===== src/rtl/memory_ctrl_if.sv =====
// Bundle of the core request/response channel and the memory port of memory_ctrl.
// The slave modport is the controller's view; master is the core/memory side.
interface memory_ctrl_if;
    logic        req_valid;
    logic        req_ready;
    logic        req_we;
    logic [2:0]  req_typ;
    logic [31:0] req_addr;
    logic [31:0] req_wdata;
    logic        rsp_valid;
    logic        rsp_ready;
    logic [31:0] rsp_rdata;
    logic        rsp_err;
    logic        mem_en;
    logic        mem_we;
    logic [3:0]  mem_wmask;
    logic [31:0] mem_addr;
    logic [31:0] mem_wdata;
    logic        mem_ack;
    logic [31:0] mem_rdata;

    modport slave (
        input  req_valid, req_we, req_typ, req_addr, req_wdata, rsp_ready, mem_ack, mem_rdata,
        output req_ready, rsp_valid, rsp_rdata, rsp_err, mem_en, mem_we, mem_wmask, mem_addr, mem_wdata
    );

    modport master (
        output req_valid, req_we, req_typ, req_addr, req_wdata, rsp_ready, mem_ack, mem_rdata,
        input  req_ready, rsp_valid, rsp_rdata, rsp_err, mem_en, mem_we, mem_wmask, mem_addr, mem_wdata
    );
endinterface


===== src/rtl/memory_ctrl.sv =====
// Single-outstanding load/store controller: accepts one core request, checks type
// and alignment, drives a word-addressed memory port with byte lanes, waits for
// mem_ack (bounded by TIMEOUT cycles) and returns an extended load result.
module memory_ctrl #(
    parameter int unsigned TIMEOUT = 255
) (
    input  logic         clk,
    input  logic         rst_n,
    memory_ctrl_if.slave bus
);
    // Counter only needs to reach TIMEOUT-1: the timeout fires on the edge that ends the last allowed cycle.
    localparam int unsigned      CNT_W    = (TIMEOUT > 1) ? $clog2(TIMEOUT) : 1;
    localparam logic [CNT_W-1:0] CNT_LAST = CNT_W'(TIMEOUT - 1);

    typedef enum logic [1:0] {IDLE, ACCESS, RESP} state_t;

    state_t           state_q, state_d;
    logic [CNT_W-1:0] cnt_q, cnt_d;
    logic [2:0]       typ_q, typ_d;
    logic [1:0]       off_q, off_d;
    logic             mem_en_q, mem_en_d;
    logic             mem_we_q, mem_we_d;
    logic [3:0]       mem_wmask_q, mem_wmask_d;
    logic [31:0]      mem_addr_q, mem_addr_d;
    logic [31:0]      mem_wdata_q, mem_wdata_d;
    logic             rsp_valid_q, rsp_valid_d;
    logic             rsp_err_q, rsp_err_d;
    logic [31:0]      rsp_rdata_q, rsp_rdata_d;

    logic             req_legal;
    logic             req_aligned;
    logic [3:0]       req_mask;
    logic [31:0]      req_lanes;
    logic [31:0]      rd_shift;
    logic [31:0]      load_data;

    assign bus.req_ready = (state_q == IDLE);
    assign bus.rsp_valid = rsp_valid_q;
    assign bus.rsp_err   = rsp_err_q;
    assign bus.rsp_rdata = rsp_rdata_q;
    assign bus.mem_en    = mem_en_q;
    assign bus.mem_we    = mem_we_q;
    assign bus.mem_wmask = mem_wmask_q;
    assign bus.mem_addr  = mem_addr_q;
    assign bus.mem_wdata = mem_wdata_q;

    // Decode the incoming request: legality, alignment, byte-lane mask and replicated store data.
    always_comb begin
        req_legal   = (bus.req_typ != 3'd3) && (bus.req_typ[2:1] != 2'b11);
        req_aligned = 1'b1;
        req_mask    = 4'b1111;
        req_lanes   = bus.req_wdata;
        case (bus.req_typ[1:0])
            2'd0: begin
                req_mask  = 4'b0001 << bus.req_addr[1:0];
                req_lanes = {4{bus.req_wdata[7:0]}};
            end
            2'd1: begin
                req_aligned = ~bus.req_addr[0];
                req_mask    = 4'b0011 << bus.req_addr[1:0];
                req_lanes   = {2{bus.req_wdata[15:0]}};
            end
            2'd2: req_aligned = (bus.req_addr[1:0] == 2'b00);
            default: ;
        endcase
    end

    // Extract and extend the addressed byte/half from the returned memory word.
    always_comb begin
        rd_shift = bus.mem_rdata >> {off_q, 3'b000};
        case (typ_q)
            3'd0:    load_data = {{24{rd_shift[7]}}, rd_shift[7:0]};
            3'd1:    load_data = {{16{rd_shift[15]}}, rd_shift[15:0]};
            3'd4:    load_data = {24'h0, rd_shift[7:0]};
            3'd5:    load_data = {16'h0, rd_shift[15:0]};
            default: load_data = rd_shift;
        endcase
    end

    // Next-state and next-output logic; every register holds unless a transition updates it.
    always_comb begin
        state_d     = state_q;
        cnt_d       = cnt_q;
        typ_d       = typ_q;
        off_d       = off_q;
        mem_en_d    = mem_en_q;
        mem_we_d    = mem_we_q;
        mem_wmask_d = mem_wmask_q;
        mem_addr_d  = mem_addr_q;
        mem_wdata_d = mem_wdata_q;
        rsp_valid_d = rsp_valid_q;
        rsp_err_d   = rsp_err_q;
        rsp_rdata_d = rsp_rdata_q;
        case (state_q)
            IDLE: begin
                if (bus.req_valid) begin
                    typ_d = bus.req_typ;
                    off_d = bus.req_addr[1:0];
                    cnt_d = '0;
                    if (req_legal && req_aligned) begin
                        state_d     = ACCESS;
                        mem_en_d    = 1'b1;
                        mem_we_d    = bus.req_we;
                        mem_wmask_d = bus.req_we ? req_mask : 4'b0000;
                        mem_addr_d  = {bus.req_addr[31:2], 2'b00};
                        mem_wdata_d = bus.req_we ? req_lanes : '0;
                    end else begin
                        state_d     = RESP;
                        rsp_valid_d = 1'b1;
                        rsp_err_d   = 1'b1;
                        rsp_rdata_d = '0;
                    end
                end
            end
            ACCESS: begin
                // Ack is tested before the timeout so an ack in the final allowed cycle still succeeds.
                if (bus.mem_ack || cnt_q == CNT_LAST) begin
                    state_d     = RESP;
                    rsp_valid_d = 1'b1;
                    rsp_err_d   = ~bus.mem_ack;
                    rsp_rdata_d = (bus.mem_ack && !mem_we_q) ? load_data : '0;
                    mem_en_d    = 1'b0;
                    mem_we_d    = 1'b0;
                    mem_wmask_d = '0;
                    mem_addr_d  = '0;
                    mem_wdata_d = '0;
                end else begin
                    cnt_d = cnt_q + CNT_W'(1);
                end
            end
            RESP: begin
                if (bus.rsp_ready) begin
                    state_d     = IDLE;
                    rsp_valid_d = 1'b0;
                    rsp_err_d   = 1'b0;
                    rsp_rdata_d = '0;
                end
            end
            default: state_d = IDLE;
        endcase
    end

    // State and registered outputs; reset aborts any transaction in flight.
    always_ff @(posedge clk or negedge rst_n) begin
        if (!rst_n) begin
            state_q     <= IDLE;
            cnt_q       <= '0;
            typ_q       <= '0;
            off_q       <= '0;
            mem_en_q    <= 1'b0;
            mem_we_q    <= 1'b0;
            mem_wmask_q <= '0;
            mem_addr_q  <= '0;
            mem_wdata_q <= '0;
            rsp_valid_q <= 1'b0;
            rsp_err_q   <= 1'b0;
            rsp_rdata_q <= '0;
        end else begin
            state_q     <= state_d;
            cnt_q       <= cnt_d;
            typ_q       <= typ_d;
            off_q       <= off_d;
            mem_en_q    <= mem_en_d;
            mem_we_q    <= mem_we_d;
            mem_wmask_q <= mem_wmask_d;
            mem_addr_q  <= mem_addr_d;
            mem_wdata_q <= mem_wdata_d;
            rsp_valid_q <= rsp_valid_d;
            rsp_err_q   <= rsp_err_d;
            rsp_rdata_q <= rsp_rdata_d;
        end
    end
endmodule


===== src/flat_wrapper.sv =====
// flat-port wrapper written by rule: the top's interface ports become plain ports
module memory_ctrl_flat 
#(
    parameter int unsigned TIMEOUT = 255
)
  (clk, rst_n, bus_req_valid, bus_req_we, bus_req_typ, bus_req_addr, bus_req_wdata, bus_rsp_ready, bus_mem_ack, bus_mem_rdata, bus_req_ready, bus_rsp_valid, bus_rsp_rdata, bus_rsp_err, bus_mem_en, bus_mem_we, bus_mem_wmask, bus_mem_addr, bus_mem_wdata);
  memory_ctrl_if bus_i ();
  input  logic clk;
  input  logic rst_n;
  input wire logic [$bits(bus_i.req_valid)-1:0] bus_req_valid;
  input wire logic [$bits(bus_i.req_we)-1:0] bus_req_we;
  input wire logic [$bits(bus_i.req_typ)-1:0] bus_req_typ;
  input wire logic [$bits(bus_i.req_addr)-1:0] bus_req_addr;
  input wire logic [$bits(bus_i.req_wdata)-1:0] bus_req_wdata;
  input wire logic [$bits(bus_i.rsp_ready)-1:0] bus_rsp_ready;
  input wire logic [$bits(bus_i.mem_ack)-1:0] bus_mem_ack;
  input wire logic [$bits(bus_i.mem_rdata)-1:0] bus_mem_rdata;
  output wire logic [$bits(bus_i.req_ready)-1:0] bus_req_ready;
  output wire logic [$bits(bus_i.rsp_valid)-1:0] bus_rsp_valid;
  output wire logic [$bits(bus_i.rsp_rdata)-1:0] bus_rsp_rdata;
  output wire logic [$bits(bus_i.rsp_err)-1:0] bus_rsp_err;
  output wire logic [$bits(bus_i.mem_en)-1:0] bus_mem_en;
  output wire logic [$bits(bus_i.mem_we)-1:0] bus_mem_we;
  output wire logic [$bits(bus_i.mem_wmask)-1:0] bus_mem_wmask;
  output wire logic [$bits(bus_i.mem_addr)-1:0] bus_mem_addr;
  output wire logic [$bits(bus_i.mem_wdata)-1:0] bus_mem_wdata;
  assign bus_i.req_valid = bus_req_valid;
  assign bus_i.req_we = bus_req_we;
  assign bus_i.req_typ = bus_req_typ;
  assign bus_i.req_addr = bus_req_addr;
  assign bus_i.req_wdata = bus_req_wdata;
  assign bus_i.rsp_ready = bus_rsp_ready;
  assign bus_i.mem_ack = bus_mem_ack;
  assign bus_i.mem_rdata = bus_mem_rdata;
  assign bus_req_ready = bus_i.req_ready;
  assign bus_rsp_valid = bus_i.rsp_valid;
  assign bus_rsp_rdata = bus_i.rsp_rdata;
  assign bus_rsp_err = bus_i.rsp_err;
  assign bus_mem_en = bus_i.mem_en;
  assign bus_mem_we = bus_i.mem_we;
  assign bus_mem_wmask = bus_i.mem_wmask;
  assign bus_mem_addr = bus_i.mem_addr;
  assign bus_mem_wdata = bus_i.mem_wdata;
  memory_ctrl #(.TIMEOUT(TIMEOUT)) u_core (.clk(clk), .rst_n(rst_n), .bus(bus_i));
endmodule

===== config.mk =====
export PLATFORM = asap7
export DESIGN_NAME = memory_ctrl_flat
export DESIGN_NICKNAME = d
export VERILOG_FILES = /design/src/rtl/memory_ctrl_if.sv /design/src/rtl/memory_ctrl.sv /design/src/flat_wrapper.sv
export SDC_FILE = /design/constraint.sdc
export NUM_CORES = 1
export LEC_CHECK = 0
export ABC_AREA = 1
export BUFFER_PORTS_ARGS = -buffer_cell BUFx2_ASAP7_75t_R
export CAP_MARGIN = 0
export CORE_AREA = 2 2 15.6 15.8
export CORNER = TC
export DETAILED_ROUTE_END_ITERATION = 10
export DIE_AREA = 0 0 17.6 17.8
export PLACE_DENSITY_LB_ADDON = 0.2
export RECOVER_POWER = 50
export SLEW_MARGIN = 40
export SYNTH_ARGS = -nofsm -noshare
export SYNTH_HDL_FRONTEND = slang
export SYNTH_SLANG_ARGS = --single-unit

===== constraint.sdc =====
# times in ps, capacitances in fF
create_clock -name clk -period 850 [get_ports clk]
set_input_delay 170 -clock clk [delete_from_list [all_inputs] [get_ports clk]]
set_output_delay 170 -clock clk [all_outputs]
set_load 1 [all_outputs]

==> results of run 1 <==
layout by cell type (no fill, tap or decap), drive strengths merged, types with 20 or more instances in the layout:
master	count
NAND2	89
DFFASRHQN	117
INV	133
TIEHI	117
AOI21	20
OAI21	221
NOR2	49
BUF	249
AO21	45
AND2	23
how the worst min path moves through the flow:
stage / startpoint / endpoint / slack (ps) / cells after the start
after floorplan: u_core.bus.rsp_rdata[17]$_DFFE_PN0P_ / u_core.bus.rsp_rdata[17]$_DFFE_PN0P_ / 55 / 1
after global placement: u_core.bus.rsp_rdata[4]$_DFFE_PN0P_ / u_core.bus.rsp_rdata[4]$_DFFE_PN0P_ / 56 / 1
after detailed placement: u_core.bus.rsp_rdata[11]$_DFFE_PN0P_ / u_core.bus.rsp_rdata[11]$_DFFE_PN0P_ / 56 / 1
after CTS: u_core.bus.rsp_rdata[11]$_DFFE_PN0P_ / u_core.bus.rsp_rdata[11]$_DFFE_PN0P_ / 56 / 1
after global routing: u_core.bus.rsp_rdata[11]$_DFFE_PN0P_ / u_core.bus.rsp_rdata[11]$_DFFE_PN0P_ / 57 / 1
final: u_core.bus.rsp_rdata[8]$_DFFE_PN0P_ / u_core.bus.rsp_rdata[8]$_DFFE_PN0P_ / 56 / 1
critical path, stage by stage:
cell and delay (ps):
BUFx2 40, INVx1 96, AOI21x1 30, OAI21x1 26, NAND2x1 19, NOR2x1 20
INVx2 64, BUFx3 82, OAI21x1 27
where the power goes:
group | internal (W) | switching, W
clock | 0.000109 | 0.0000729
combinational | 0.000199 | 0.000350
sequential | 0.000229 | 0.0000350
cells in the mapped netlist:
cell type	n
OAI21x1	221
INVx1	118
DFFASRHQNx1	117
NAND2x1	86
NOR2x1	48
BUFx2	46
AO21x1	45
AND2x2	23
AOI21x1	20
OA21x2	17
AND3x1	16
AO22x1	8
BUFx6f	6
INVx2	5
BUFx3	4
NAND2x2	3
OR3x1	3
NAND3x1	2
INVx4	1
NOR2x2	1
NOR3x1	1
OAI22x1	1
TIEHIx1	1
TIELOx1	1
XNOR2x2	1
XOR2x2	1
layer usage:
layer  track usage [%]  share of wire (%)  up-vias
M7                   0                  0        -
M6                   0                  0        0
M5                3.63                5.4        4
M4                5.44                 14      127
M3                18.2                 47      530
M2                20.8                 33     4305
M1                   -                  -     3053
flip-flops by register name, indices dropped and copies added (netlist names):
register,count
u_core.bus.mem_wdata,32
u_core.typ_q,3
u_core.state_q,2
u_core.bus.mem_wmask,4
u_core.off_q,2
u_core.bus.mem_en,1
u_core.bus.rsp_rdata,32
u_core.bus.rsp_valid,1
u_core.cnt_q,8
u_core.bus.mem_we,1
u_core.bus.rsp_err,1
u_core.bus.mem_addr,30
cells by family after synthesis:
kind of cell,Yosys count
AOI/OAI and AO/OA,312
and+or+nand+nor,183
buffers and inverters,180
DFF,117
xor gates and xnor gates,2
other,2
stage by stage:
step	cells	total power, W	setup WS, ps
2_1_floorplan	913	0.000701	466
3_3_place_gp	1170	0.000792	239
3_5_place_dp	1177	0.000806	234
4_1_cts	1209	0.000987	316
5_1_grt	1215	0.00104	287
6_report	1215	0.000995	304
layout make-up:
type | count | area (sq um)
multi-input combinational | 497 | 51.7
tie | 119 | 5.21
fill | 1012 | 49.2
timing repair buffer | 226 | 18.2
tap | 100 | 2.92
clock inverter | 9 | 0.816
inverter | 124 | 5.54
sequential | 117 | 44.4
clock buffer | 23 | 4.34
==> flow_summary.ini, run 1 <==
[placed_design]
gp_congestion = 0.569
postPlaceCellArea_sq_um = 127
hpwlAfterDp_mm = 1.97
io_buffers = 207

[logic_synthesis]
synth-seq-area-share_pct = 41.7
netlist.area_leader.share_pct = 41.7
synth_cells = 796
synth-adder-area-share_pct = 0
synth-compound-area-share_pct = 32.9
yosys.area.top_type = DFFASRHQNx1
synth-xor-area-share_pct = 0.302
synth_top_cells_by_area = DFFASRHQNx1 42%, OAI21x1 24%, NAND2x1 7.1%
synth_area_sq_um = 106
synth_comb_area_leader = compound AO/OA/AOI/OAI gates
ys_seq_elements = 117
synth_cell_types = 26
yosys_warnings = 1
synthSimpleGateAreaFrac_pct = 15.5
syn_avg_cell_area_sq_um = 0.134

[global_routing]
grt_max_degree = 75
track_usage_pct = 9.71
grt.overflow.total = 0
grt_pass1_wl_mm = 3.91
grt_pass1_vias = 7455

[status]
status = finished, final reports clean

[floorplan]
die-height_microns = 17.8
die_w_microns = 17.6
rows = 50
initial_core_util_pct = 58.3
die_area_sq_um = 313
io_pins = 210
core_sq_um = 182

[route]
drc = 0
antenna_left = 0
wl_per_cell_microns = 2.07
vias = 8019
wl_m4_microns = 361
drt_iter0_drc = 136
m3_length_mm = 1.18
wirelength_mm = 2.52
via_per_inst = 6.60
dr.pass1.iters = 3
m2_length_microns = 839

[clock_tree]
cts_setup_buffers = 0
cts-root-buf = BUFx4
worstSkewPairLatency_ps = 83
cts-resized-gates = 0
cts.sinks = 117
path_clk_slew_ps = 14
ctsHtreeMaxLevel = 4
cts_tree = built
clockBufferDepth = 2
ctsHoldBuffers = 0
cts-buffers-inserted = 17

[timing]
skew_ps = 4.86
slew_viol_final = 0
hold_violations = 0
min_period_over_period_pct = 64.2
setup_viol = 0
slew_headroom_pct = 36.0
fmax_mhz = 1830
min_period_ps = 546
worstMarginPinSlew_ps = 205
holdWs_ps = 55.7
rsz0062_at_grt = false
fin_tns_setup_ps = 0

[setup_path]
crit_fanout = 37
criticalPathCategory = primary input to flip-flop
r2r_end = u_core.bus.mem_wdata[7]$_DFFE_PN0P_
worstReg2RegStart = u_core.state_q[0]$_DFFE_PN0P_
arrival_ps = 600
endpoint = u_core.bus.mem_wdata[7]$_DFFE_PN0P_
r2r_cells = 9
worstSetupEndpointType = flip-flop
required_ps = 904
worst-r2r-setup-slack_ps = 318
startpoint_type = primary input
worstSetupStartpoint = bus_req_typ[1]

[power_and_ir_drop]
power_density_nw_per_um2 = 7470
p_leak_nw = 93.8
ir_drop_v = 0.00263

[finish]
drive_gt1_share_pct = 27.7
n_antenna_cell = 0
area_delta_synth_final_pct = 25.2
nets = 1207
fin_util_pct = 73.0
finalInstanceArea_sq_um = 133

[job]
drv_cap = 0

[worst_hold_path]
hold_path.class = flip-flop to flip-flop
Power figures use the tool's default switching activity.
==> inputs of run 2 (changes only) <==
--- a/config.mk
+++ b/config.mk
@@ -8,10 +8,10 @@
 export ABC_AREA = 1
 export BUFFER_PORTS_ARGS = -buffer_cell BUFx2_ASAP7_75t_R
 export CAP_MARGIN = 0
-export CORE_AREA = 2 2 15.6 15.8
+export CORE_AREA = 2 2 16.1 16.3
 export CORNER = TC
 export DETAILED_ROUTE_END_ITERATION = 10
-export DIE_AREA = 0 0 17.6 17.8
+export DIE_AREA = 0 0 18.1 18.3
 export PLACE_DENSITY_LB_ADDON = 0.2
 export RECOVER_POWER = 50
 export SLEW_MARGIN = 40
==> constraint.sdc (replaced) <==
# times in ps, capacitances in fF
create_clock -name clk -period 525 [get_ports clk]
set_input_delay 105 -clock clk [delete_from_list [all_inputs] [get_ports clk]]
set_output_delay 105 -clock clk [all_outputs]
set_load 1 [all_outputs]
==> run 2 against run 1 <==
Power rose by 62%. Worst setup slack got worse by 140 ps. Final cell count rose by 0.41%. Combinational power rose by 60%. Register-to-register slack got worse by 150 ps. Wire length rose by 0.20%. Non-clock buffer count rose by 1. Critical path depth fell by 2. Count of clock-buffer cells in the layout rose by 4. Critical path type is now flip-flop to flip-flop.
==> flow_summary.ini, run 2 (same netlist as run 1, synthesis figures left out) <==
[floorplan]
io_pins = 210
core_sq_um = 197
die-height_microns = 18.3
die_area_sq_um = 331
rows = 52
initial_core_util_pct = 53.9
die_w_microns = 18.1

[finish]
drive_gt1_share_pct = 27.9
layout_common_cells = 221 x OAI21x1, 213 x BUFx2, 118 x INVx1
layout.cells.most_common = OAI21x1
nets = 1208
area_delta_synth_final_pct = 25.0
n_antenna_cell = 0

[setup_path]
criticalPathCategory = flip-flop to flip-flop
r2r_end = u_core.bus.rsp_rdata[27]$_DFFE_PN0P_
r2r_cells = 7
startpoint_type = flip-flop
endpoint = u_core.bus.rsp_rdata[27]$_DFFE_PN0P_
required_ps = 583
worstSetupEndpointType = flip-flop
worst-r2r-setup-slack_ps = 165
crit_fanout = 18
arrival_ps = 418
worstSetupStartpoint = u_core.off_q[1]$_DFFE_PN0P_
worstReg2RegStart = u_core.off_q[1]$_DFFE_PN0P_

[clock_tree]
clockBufferDepth = 2
cts_setup_buffers = 0
cts-root-buf = BUFx4
path_clk_slew_ps = 15
cts-buffers-inserted = 17
worstSkewPairLatency_ps = 82
cts_tree = built
ctsHoldBuffers = 0
ctsHtreeMaxLevel = 4
cts-resized-gates = 0
cts.sinks = 117

[timing]
hold_violations = 0
fmax_mhz = 2780
min_period_ps = 360
setup_ws_ps = 165
worstMarginPinSlew_ps = 185
slew_headroom_pct = 42.2
fin_tns_setup_ps = 0
setup_viol = 0
slew_viol_final = 0
min_period_over_period_pct = 68.5
skew_ps = 4.91
rsz0062_at_grt = false

[route]
m2_length_microns = 929
drt_iter0_drc = 176
m3_length_mm = 1.11
drc = 0
wl_m4_microns = 313
via_per_inst = 6.62
antenna_left = 0
vias = 8075
dr.pass1.iters = 4
wl_per_cell_microns = 2.07
wirelength_mm = 2.53

[status]
status = finished, final reports clean

[power_and_ir_drop]
power_density_nw_per_um2 = 12100
power_w = 0.00161
ir_drop_v = 0.00493
p_leak_nw = 92.7

[global_routing]
grt_pass1_vias = 7409
grt_pass1_wl_mm = 3.92
track_usage_pct = 9.20
grt.overflow.total = 0
grt_max_degree = 69

[placed_design]
io_buffers = 207
hpwlAfterDp_mm = 1.96
gp_congestion = 0.561
pre_cts_ws_ps = 136

[worst_hold_path]
hold_path.class = primary input to async pin

[job]
drv_cap = 0
run 2: cell types whose count changed in the layout (fill, tap and decap cells not counted), moves of 2 or more:
cell	before	now
INVx3	3	5
BUFx2	211	213
BUFx12	5	1
BUFx16f	2	0
INVx6	2	0
INVx4	4	1
BUFx10	17	23
BUFx3	3	8
run 2: cell type report:
cell class | count | area (sq um)
Sequential cell | 117 | 44.4
Tap cell | 104 | 3.03
Fill cell | 1155 | 64.2
Clock inverter | 5 | 0.365
Clock buffer | 27 | 5.06
Tie cell | 119 | 5.21
Inverter | 124 | 5.54
Multi-Input combinational cell | 497 | 51.8
Timing Repair Buffer | 227 | 17.6
run 2: worst min-delay path by stage:
stage	to	cells past startpoint
after global placement	u_core.bus.rsp_rdata[8]$_DFFE_PN0P_	1
final	u_core.bus.rsp_rdata[6]$_DFFE_PN0P_	1
after floorplan	u_core.bus.rsp_rdata[17]$_DFFE_PN0P_	1
after global routing	u_core.bus.rsp_rdata[6]$_DFFE_PN0P_	1
after CTS	u_core.bus.mem_addr[18]$_DFFE_PN0P_	3
after detailed placement	u_core.bus.rsp_rdata[8]$_DFFE_PN0P_	1
run 2: layer usage:
| layer | GRT usage [%] | vias up |
|---|---|---|
| M7 | 0 | - |
| M6 | 0 | 0 |
| M5 | 4.21 | 2 |
| M4 | 4.44 | 154 |
| M3 | 16.1 | 530 |
| M2 | 21.0 | 4334 |
| M1 | - | 3055 |
run 2: through the flow:
step | std cells | cell area, sq um | hold WS, ps | util, %
6_report | 1220 | 133 | 28.6 | 67.4
5_1_grt | 1220 | 133 | 24.1 | 67.4
4_1_cts | 1218 | 133 | 42.2 | 67.4
3_5_place_dp | 1186 | 127 | 56.3 | 64.6
3_3_place_gp | 1180 | 126 | 56.0 | 64.0
2_1_floorplan | 913 | 111 | 54.7 | -
run 2: where the power goes:
part           switching, W  internal, W  leakage, nW
logic              0.000574     0.000304         66.7
registers         0.0000496     0.000370         18.3
clock network      0.000111     0.000198         7.80
run 2: critical path, cell delays in order (launching register included):
cell and delay, ps:
DFFASRHQNx1 56, BUFx3 40, INVx2 47, AND3x1 42, OAI21x1 12, NAND2x1 82
OAI21x1 30, OAI21x1 13
